--- src/rtl/memory_arbiter_pkg.sv ---
// Shared types and address map for the memory port arbiter.
package memory_arbiter_pkg;

    typedef enum logic [1:0] {
        ST_IDLE   = 2'd0,
        ST_ACCESS = 2'd1,
        ST_RESP   = 2'd2
    } arb_state_e;

    typedef enum logic {
        REQ_IF = 1'b0,
        REQ_D  = 1'b1
    } req_id_e;

    typedef enum logic [1:0] {
        REGION_NONE = 2'd0,
        REGION_ROM  = 2'd1,
        REGION_RAM  = 2'd2
    } region_e;

    localparam logic [31:0] ROM_BASE = 32'h0040_0000;
    localparam logic [31:0] RAM_BASE = 32'h1001_0000;

endpackage

--- src/rtl/address_range_checker.sv ---
// Classifies a byte address into ROM/RAM/unmapped and flags illegal accesses
// (misaligned, unmapped, or a store into ROM).
module address_range_checker
    import memory_arbiter_pkg::*;
#(
    parameter int DATA_WIDTH   = 32,
    parameter int MEMORY_DEPTH = 32
) (
    input  logic [DATA_WIDTH-1:0] addr_i,
    input  logic                  we_i,
    output logic                  legal_o,
    output region_e               region_o
);

    localparam logic [DATA_WIDTH-1:0] SPAN   = DATA_WIDTH'(4 * MEMORY_DEPTH);
    localparam logic [DATA_WIDTH-1:0] ROM_LO = DATA_WIDTH'(ROM_BASE);
    localparam logic [DATA_WIDTH-1:0] RAM_LO = DATA_WIDTH'(RAM_BASE);

    // Offset compare keeps the upper bound from overflowing near the top of the map.
    always_comb begin
        region_o = REGION_NONE;
        if (addr_i >= ROM_LO && (addr_i - ROM_LO) < SPAN)
            region_o = REGION_ROM;
        else if (addr_i >= RAM_LO && (addr_i - RAM_LO) < SPAN)
            region_o = REGION_RAM;
        legal_o = (addr_i[1:0] == 2'b00) &&
                  ((region_o == REGION_RAM) || (region_o == REGION_ROM && !we_i));
    end

endmodule

--- src/rtl/memory_port_arbiter.sv ---
// Round-robin arbiter sharing one single-ported memory between instruction fetch
// and data load/store; illegal requests are answered without touching memory.
module memory_port_arbiter
    import memory_arbiter_pkg::*;
#(
    parameter int DATA_WIDTH   = 32,
    parameter int MEMORY_DEPTH = 32,
    parameter int READ_LATENCY = 1
) (
    input  logic                  clk,
    input  logic                  reset,
    input  logic                  if_req_i,
    input  logic [DATA_WIDTH-1:0] if_addr_i,
    output logic                  if_ack_o,
    output logic [DATA_WIDTH-1:0] if_rdata_o,
    output logic                  if_err_o,
    input  logic                  d_req_i,
    input  logic                  d_we_i,
    input  logic [DATA_WIDTH-1:0] d_addr_i,
    input  logic [DATA_WIDTH-1:0] d_wdata_i,
    output logic                  d_ack_o,
    output logic [DATA_WIDTH-1:0] d_rdata_o,
    output logic                  d_err_o,
    output logic [DATA_WIDTH-1:0] mem_address_o,
    output logic                  mem_write_enable_o,
    output logic [DATA_WIDTH-1:0] mem_write_data_o,
    input  logic [DATA_WIDTH-1:0] mem_read_data_i
);

    localparam logic [2:0] LAT_LAST = 3'(READ_LATENCY - 1);

    arb_state_e            state_q, state_d;
    req_id_e               last_grant_q, last_grant_d;
    req_id_e               gnt_id_q, gnt_id_d;
    logic                  we_q, we_d;
    logic [2:0]            lat_cnt_q, lat_cnt_d;

    logic                  if_ack_q, if_ack_d, if_err_q, if_err_d;
    logic [DATA_WIDTH-1:0] if_rdata_q, if_rdata_d;
    logic                  d_ack_q, d_ack_d, d_err_q, d_err_d;
    logic [DATA_WIDTH-1:0] d_rdata_q, d_rdata_d;
    logic [DATA_WIDTH-1:0] mem_addr_q, mem_addr_d, mem_wdata_q, mem_wdata_d;
    logic                  mem_we_q, mem_we_d;

    req_id_e               pick;
    logic [DATA_WIDTH-1:0] pick_addr;
    logic                  pick_we, pick_legal;
    region_e               pick_region;
    logic [DATA_WIDTH-1:0] resp_data;

    // On a tie the requester that did not win last time gets the port.
    always_comb begin
        if (if_req_i && d_req_i)
            pick = (last_grant_q == REQ_D) ? REQ_IF : REQ_D;
        else
            pick = if_req_i ? REQ_IF : REQ_D;
        pick_addr = (pick == REQ_IF) ? if_addr_i : d_addr_i;
        pick_we   = (pick == REQ_D) && d_we_i;
    end

    address_range_checker #(
        .DATA_WIDTH   (DATA_WIDTH),
        .MEMORY_DEPTH (MEMORY_DEPTH)
    ) u_checker (
        .addr_i   (pick_addr),
        .we_i     (pick_we),
        .legal_o  (pick_legal),
        .region_o (pick_region)
    );

    assign resp_data = we_q ? '0 : mem_read_data_i;

    always_comb begin
        state_d      = state_q;
        last_grant_d = last_grant_q;
        gnt_id_d     = gnt_id_q;
        we_d         = we_q;
        lat_cnt_d    = lat_cnt_q;
        mem_addr_d   = mem_addr_q;
        mem_wdata_d  = mem_wdata_q;
        mem_we_d     = 1'b0;
        if_ack_d     = 1'b0;
        if_err_d     = 1'b0;
        if_rdata_d   = '0;
        d_ack_d      = 1'b0;
        d_err_d      = 1'b0;
        d_rdata_d    = '0;

        unique case (state_q)
            ST_IDLE: begin
                if (if_req_i || d_req_i) begin
                    gnt_id_d     = pick;
                    last_grant_d = pick;
                    we_d         = pick_we;
                    lat_cnt_d    = '0;
                    if (pick_legal) begin
                        state_d    = ST_ACCESS;
                        mem_addr_d = pick_addr;
                        mem_we_d   = pick_we;
                        if (pick_we && pick_region == REGION_RAM)
                            mem_wdata_d = d_wdata_i;
                    end else begin
                        // Rejected: answer straight away, memory port untouched.
                        state_d = ST_RESP;
                        if (pick == REQ_IF) begin
                            if_ack_d = 1'b1;
                            if_err_d = 1'b1;
                        end else begin
                            d_ack_d = 1'b1;
                            d_err_d = 1'b1;
                        end
                    end
                end
            end
            ST_ACCESS: begin
                if (we_q || lat_cnt_q == LAT_LAST) begin
                    state_d = ST_RESP;
                    if (gnt_id_q == REQ_IF) begin
                        if_ack_d   = 1'b1;
                        if_rdata_d = resp_data;
                    end else begin
                        d_ack_d   = 1'b1;
                        d_rdata_d = resp_data;
                    end
                end else begin
                    lat_cnt_d = lat_cnt_q + 3'd1;
                end
            end
            ST_RESP: state_d = ST_IDLE;
            default: state_d = ST_IDLE;
        endcase
    end

    always_ff @(posedge clk) begin
        if (reset) begin
            state_q      <= ST_IDLE;
            last_grant_q <= REQ_D;
            gnt_id_q     <= REQ_IF;
            we_q         <= 1'b0;
            lat_cnt_q    <= '0;
            mem_addr_q   <= '0;
            mem_wdata_q  <= '0;
            mem_we_q     <= 1'b0;
            if_ack_q     <= 1'b0;
            if_err_q     <= 1'b0;
            if_rdata_q   <= '0;
            d_ack_q      <= 1'b0;
            d_err_q      <= 1'b0;
            d_rdata_q    <= '0;
        end else begin
            state_q      <= state_d;
            last_grant_q <= last_grant_d;
            gnt_id_q     <= gnt_id_d;
            we_q         <= we_d;
            lat_cnt_q    <= lat_cnt_d;
            mem_addr_q   <= mem_addr_d;
            mem_wdata_q  <= mem_wdata_d;
            mem_we_q     <= mem_we_d;
            if_ack_q     <= if_ack_d;
            if_err_q     <= if_err_d;
            if_rdata_q   <= if_rdata_d;
            d_ack_q      <= d_ack_d;
            d_err_q      <= d_err_d;
            d_rdata_q    <= d_rdata_d;
        end
    end

    assign if_ack_o           = if_ack_q;
    assign if_err_o           = if_err_q;
    assign if_rdata_o         = if_rdata_q;
    assign d_ack_o            = d_ack_q;
    assign d_err_o            = d_err_q;
    assign d_rdata_o          = d_rdata_q;
    assign mem_address_o      = mem_addr_q;
    assign mem_write_enable_o = mem_we_q;
    assign mem_write_data_o   = mem_wdata_q;

endmodule

--- config.mk ---
export PLATFORM = asap7
export DESIGN_NAME = memory_port_arbiter
export DESIGN_NICKNAME = d
export VERILOG_FILES = /design/src/rtl/memory_arbiter_pkg.sv /design/src/rtl/address_range_checker.sv /design/src/rtl/memory_port_arbiter.sv
export SDC_FILE = /design/constraint.sdc
export NUM_CORES = 1
export LEC_CHECK = 0
export ABC_AREA = 0
export BUFFER_PORTS_ARGS = -buffer_cell BUFx2_ASAP7_75t_R
export CAP_MARGIN = 20
export CORE_MARGIN = 1
export CORE_UTILIZATION = 50
export CORNER = TC
export CTS_CLUSTER_DIAMETER = 50
export CTS_CLUSTER_SIZE = 10
export DETAILED_ROUTE_END_ITERATION = 6
export PLACE_DENSITY = 0.89
export SYNTH_ARGS = -nofsm -noshare
export SYNTH_HDL_FRONTEND = slang
export SYNTH_HIERARCHICAL = 1
export SYNTH_MINIMUM_KEEP_SIZE = 0
export SYNTH_SLANG_ARGS = --single-unit
export TNS_END_PERCENT = 20
--- constraint.sdc ---
# times in ps, capacitances in fF
create_clock -name clk -period 585 [get_ports clk]
set_input_delay 29.25 -clock clk [delete_from_list [all_inputs] [get_ports clk]]
set_output_delay 29.25 -clock clk [all_outputs]
set_load 0.5 [all_outputs]
==> impl_metrics.json, run 1 <==
{
  "finClkSkew_ps": 4.535,
  "critPathLaunchType": "flip-flop",
  "dp_hpwl_um": 1469,
  "m4_length_um": 386,
  "grt_pass1_vias": 7696,
  "fill_cells": 627,
  "synth_compound_area_frac": 0.2155,
  "fmax_mhz": 1749,
  "leakagePower_nw": 124.8,
  "synth_most_common_cell": "INVx1",
  "min_from": "d_addr_i[12]",
  "insertion_delay_ps": 82,
  "whs_path_depth": 3,
  "power_mw": 0.6663,
  "synth_comb_area_leader": "compound AO/OA/AOI/OAI gates",
  "h-tree-depth": 4,
  "dp_cells": 976,
  "yosys_warnings": 33,
  "clock_path_buffers": 2,
  "die_h_um": 14.95,
  "place_ws_ps": 19.97,
  "gp_congestion": 0.5606,
  "cts_root_buf": "BUFx4",
  "syn_area_per_cell_um2": 0.1263,
  "seq_area_frac_synth": 0.4904,
  "start_util": 0.5119,
  "ir_drop_mv": 2.477,
  "synth_area_um2": 83.84,
  "r2r_cells": 11,
  "final_cells": 1223,
  "grt_max_degree": 100,
  "cap_violations": 0,
  "rows": 47,
  "n_antenna_cell": 0,
  "dr.first_iter.drc_count": 346,
  "cts_tree": "built",
  "whs_ps": 2.612,
  "wl_m2_um": 829,
  "hold_viol": 0,
  "critPathMaxFanout": 33,
  "syn2layout_area_growth_pct": 47.51,
  "worstSetupEndpointType": "flip-flop",
  "synth_seq_cells": 141,
  "period_minus_slack_ps": 571.6,
  "first_pass_iters": 4,
  "synthSimpleGateAreaFrac": 0.1612,
  "dieWidth_um": 14.95,
  "route.m3.wl_um": 1221,
  "grt_pass1_wl_um": 3929,
  "postRouteAntennaNets": 0,
  "wirelength_um": 2538,
  "synth-xor-area-share": 0.003826,
  "cts_setup_buffers": 0,
  "dr_total_vias": 8196,
  "synthTopCellsByArea": "DFFHQNx1 (49%), AND3x1 (11%), AO21x1 (10%), OA211x2 (9.5%), INVx1 (7.5%)",
  "rsz0062_at_grt": "yes",
  "max_slew_margin": 0.2726,
  "async_flop_share": 0,
  "coreArea_um2": 163.8,
  "pin_count": 266,
  "tns_ps": 0,
  "critPathArrivalTime_ps": 639,
  "die_area_um2": 223.4,
  "r2r_end": "mem_address_o[28]",
  "r2r_start": "last_grant_q",
  "grt_util_all_layers": 0.1361,
  "min_to": "mem_address_o[12]",
  "worst_slack_ps": 13.40,
  "tightest_slew_ps": 232.8,
  "p_per_area_nw_per_um2": 5388,
  "status": "complete, no violations",
  "required_ps": 652,
  "maxSlewViolCount": 0,
  "yosysTopAreaCellShare": 0.4904,
  "crit_type": "reg2reg",
  "fin_crit_sh": 0.9771,
  "hp-class": "in2reg",
  "synth_top_cell_by_area": "DFFHQNx1",
  "setup_viol": 0,
  "final_nets": 1249,
  "reg2reg_slack_ps": 13,
  "clkTransAtPathRegs_ps": 15,
  "postSynthCellCount": 664,
  "port_buffers": 265,
  "clkSinkCount": 141,
  "cts_buffers": 17,
  "ys_top_cells_by_count": "INVx1 (143), DFFHQNx1 (141), AND3x1 (103)",
  "layout-drive-gt1-share": 0.5350,
  "ys.flop_type": "DFFHQNx1",
  "ys_types": 27,
  "syn_nets": 797,
  "viasPerCell": 6.702,
  "grt_overflow": 0,
  "yosys.area_share.adder": 0,
  "drc": 0,
  "detail_route.wl_per_cell_um": 2.075
}
==> placed cells by master (no fill, tap or decap), types with 3 or more instances in the layout <==
cell type | netlist | routed
BUFx2 | 43 | 480
INVx1 | 143 | 142
DFFHQNx1 | 141 | 141
AND3x1 | 103 | 103
AO21x1 | 99 | 99
OA211x2 | 68 | 68
BUFx10 | 0 | 18
OR4x1 | 10 | 10
BUFx3 | 3 | 7
NAND2x1 | 7 | 6
NOR2x1 | 5 | 5
INVx3 | 0 | 4
OR2x2 | 4 | 4
OR3x1 | 4 | 4
OR5x1 | 4 | 4
NAND2x2 | 2 | 3
OA21x2 | 3 | 3
BUFx4f | 0 | 3
INVx5 | 0 | 3
==> power breakdown <==
part	switching, mW	internal [mW]
Combinational	0.0313	0.0396
Clock	0.122	0.184
Sequential	0.00115	0.288
==> worst max-delay path by stage <==
| stage | from | end | cells after the start |
|---|---|---|---|
| floorplan | last_grant_q | mem_write_data_o[10] | 14 |
| global placement | last_grant_q | mem_address_o[23] | 10 |
| detailed placement | last_grant_q | mem_address_o[23] | 10 |
| CTS | last_grant_q | mem_address_o[23] | 10 |
| global route | last_grant_q | mem_address_o[28] | 11 |
| finish | last_grant_q | mem_address_o[28] | 11 |
==> sequential cells by signal, indices dropped and copies added (netlist names) <==
signal / count
d_ack_o: 1
mem_write_enable_o: 1
mem_write_data_o: 32
last_grant_q: 1
d_rdata_o: 32
if_rdata_o: 32
lat_cnt_q: 3
we_q: 1
if_err_o: 1
gnt_id_q: 1
mem_address_o: 32
d_err_o: 1
state_q: 2
if_ack_o: 1
==> cells by family after synthesis <==
| kind of cell | after synthesis |
|---|---|
| compound gates | 178 |
| xor+xnor | 2 |
| buf+inv | 197 |
| flops | 141 |
| simple gates | 146 |
==> stage by stage <==
step	cell area (um^2)	utilization
after floorplan	83.84	-
after global placement	102.0	0.6226
after detailed placement	102.0	0.6226
after CTS	122.7	0.7490
after global routing	123.7	0.7551
final	123.7	0.7551
==> what timing repair did <==
| item | in CTS | in global routing |
|---|---|---|
| endpoints found under the hold margin | 116 | 13 |
| gates resized for setup | 0 | 1 |
| hold buffers | 202 | 13 |
| setup endpoints to repair | 0 | 34 |
==> final cells by class <==
class / count / area (um^2) / area share
clock buffer: 24 / 5.001 / 0.04044
clock inverter: 8 / 0.9623 / 0.007781
inverter: 143 / 6.284 / 0.05081
multi-input combinational: 326 / 31.96 / 0.2584
sequential: 141 / 41.12 / 0.3325
tap: 94 / 2.741 / 0.02216
timing repair buffer: 487 / 35.60 / 0.2879
==> layer usage <==
metal | GRT usage | up-vias | part of all wire
M5 | 0.04036 | 0 | 0.040
M2 | 0.2854 | 4186 | 0.33
M6 | 0 | 0 | 0
M7 | 0 | - | 0
M4 | 0.06932 | 113 | 0.15
M1 | - | 3108 | -
M3 | 0.2707 | 789 | 0.48
==> worst max-delay path, cell delays in order, from the launching register on <==
cell      delay (ps)
DFFHQNx1          64
NAND2x2           22
BUFx3             42
AND3x1            28
AO21x1            24
OR5x1             62
OR5x1             57
NAND2x1           15
AOI221x1          25
OA21x2            41
NAND2x1          107
OA211x2           57
Power figures use the tool's default switching activity.
==> inputs of run 2 (changes only) <==
==> constraint.sdc (replaced) <==
# times in ps, capacitances in fF
create_clock -name clk -period 585 [get_ports clk]
set_input_delay 0 -clock clk [delete_from_list [all_inputs] [get_ports clk]]
set_output_delay 0 -clock clk [all_outputs]
set_load 0.5 [all_outputs]
==> run 2 against run 1 <==
Compared with the run above: the run now ends with negative setup slack unresolved; first-iteration DRC count down 24%; sequential share of layout area decreased by 3.6 points; total power rose by 4.3%; core utilization increased by 9.1 points; clock power about the same; non-clock buffer count up 203; clock skew rose by 1.5 ps; sequential cell count did not move; register-to-register slack lost 17 ps; hold slack gained 0.55 ps.
==> impl_metrics.json, run 2 (synthesis results as in run 1) <==
{
  "status": "finished, violations left",
  "violations": "negative setup slack",
  "dr.first_iter.drc_count": 263,
  "fmax_mhz": 1699,
  "r2r_cells": 12,
  "hp-class": "in2reg",
  "cts_setup_buffers": 0,
  "detail_route.wl_per_cell_um": 2.244,
  "required_ps": 659,
  "cts_buffers": 17,
  "final_cells": 1426,
  "start_util": 0.5119,
  "wirelength_um": 3200,
  "fill_cells": 540,
  "fin_util": 0.8459,
  "dp_cells": 976,
  "fin_crit_sh": 1.006,
  "finClkSkew_ps": 6.028,
  "leakagePower_nw": 139.5,
  "max_slew_margin": 0.2572,
  "syn2layout_area_growth_pct": 65.25,
  "setup_viol": 12,
  "min_to": "mem_address_o[24]",
  "pin_count": 266,
  "reg2reg_slack_ps": -3,
  "h-tree-depth": 4,
  "gp_congestion": 0.5629,
  "whs_ps": 3.161,
  "dp_hpwl_um": 1469,
  "final_nets": 1453,
  "placed_area_um2": 102.0,
  "critPathLaunchType": "flip-flop",
  "first_pass_iters": 4,
  "r2r_end": "mem_write_data_o[4]",
  "rows": 47,
  "tightest_slew_ps": 237.7,
  "layout-drive-gt1-share": 0.6051,
  "clkSinkCount": 141,
  "mostFrequentLayoutCell": "BUFx2",
  "rsz0062_at_grt": "yes",
  "place_ws_ps": 20.77,
  "clkTransAtPathRegs_ps": 16,
  "viasPerCell": 6.759,
  "critPathMaxFanout": 35,
  "r2r_start": "last_grant_q",
  "period_minus_slack_ps": 588.5,
  "n_antenna_cell": 0,
  "layout_common_cells": "BUFx2 (683), INVx1 (142), DFFHQNx1 (141)",
  "maxSlewViolCount": 0,
  "coreArea_um2": 163.8,
  "cts_tree": "built",
  "grt_pass1_wl_um": 3925,
  "tns_ps": -21.61,
  "dr_total_vias": 9638,
  "crit_type": "reg2reg",
  "port_buffers": 265,
  "dieWidth_um": 14.95,
  "grt_pass1_vias": 7604,
  "clock_path_buffers": 2,
  "insertion_delay_ps": 84,
  "die_area_um2": 223.4,
  "whs_path_depth": 5,
  "hold_viol": 0,
  "min_from": "if_addr_i[24]",
  "p_per_area_nw_per_um2": 5015,
  "critPathArrivalTime_ps": 663,
  "fin_area_um2": 138.5,
  "cap_violations": 0,
  "power_mw": 0.6948,
  "die_h_um": 14.95,
  "grt_util_all_layers": 0.1366,
  "ir_drop_mv": 2.128,
  "grt_max_degree": 100,
  "cts_root_buf": "BUFx4",
  "drc": 0,
  "worstSetupEndpointType": "flip-flop",
  "grt_overflow": 0,
  "postRouteAntennaNets": 0,
  "worst_slack_ps": -3.452
}
-- run 2: routing by layer --
layer  track usage  vias to the layer above  part of all wire  wire length, um
M3          0.2675                      988              0.50             1594
M2          0.2845                     4925              0.29              931
M6               0                        4           0.00063                2
M1               -                     3516                 -                -
M5         0.04109                        6             0.061              195
M7               0                        -            0.0028                9
M4         0.07669                      199              0.15              467
-- run 2: repair_timing --
item,in CTS,in global routing
hold buffers,203,215
endpoints found under the setup margin,0,26
endpoints found under the hold margin,137,69
resized for setup,0,1
-- run 2: final cells by class --
class,instances,area [um^2],area share
Timing Repair Buffer,690,50.40,0.3638
Clock inverter,8,0.9769,0.007051
Clock buffer,23,4.972,0.03589
Tap cell,94,2.741,0.01979
Inverter,143,6.284,0.04536
Multi-Input combinational cell,327,32.05,0.2313
Sequential cell,141,41.12,0.2968
-- run 2: worst max-delay path by stage --
| stage | to | slack (ps) | depth (start not counted) | startpoint |
|---|---|---|---|---|
| global route | mem_write_data_o[4] | -16 | 12 | last_grant_q |
| global placement | mem_address_o[23] | 28 | 11 | last_grant_q |
| CTS | mem_write_data_o[9] | 7 | 13 | last_grant_q |
| finish | mem_write_data_o[4] | -3 | 12 | last_grant_q |
| detailed placement | mem_address_o[23] | 21 | 10 | last_grant_q |
| floorplan | mem_write_data_o[10] | 94 | 14 | last_grant_q |
-- run 2: worst max-delay path, stage by stage (launching register included) --
cell and delay, ps:
DFFHQNx1 65, NAND2x2 23, BUFx3 45, AND3x1 28, AO21x1 26, OR5x1 61, OR5x1 58, OR3x1 33
AOI221x1 22, OA21x2 40, AND2x4 50, NAND2x1 59, OA211x2 55
-- run 2: power by group --
group | total (mW) | internal [mW] | leakage [nW] | switching (mW)
registers | 0.289 | 0.288 | 30.9 | 0.00121
clock network | 0.308 | 0.185 | 8.46 | 0.123
logic | 0.0978 | 0.0578 | 100 | 0.0399
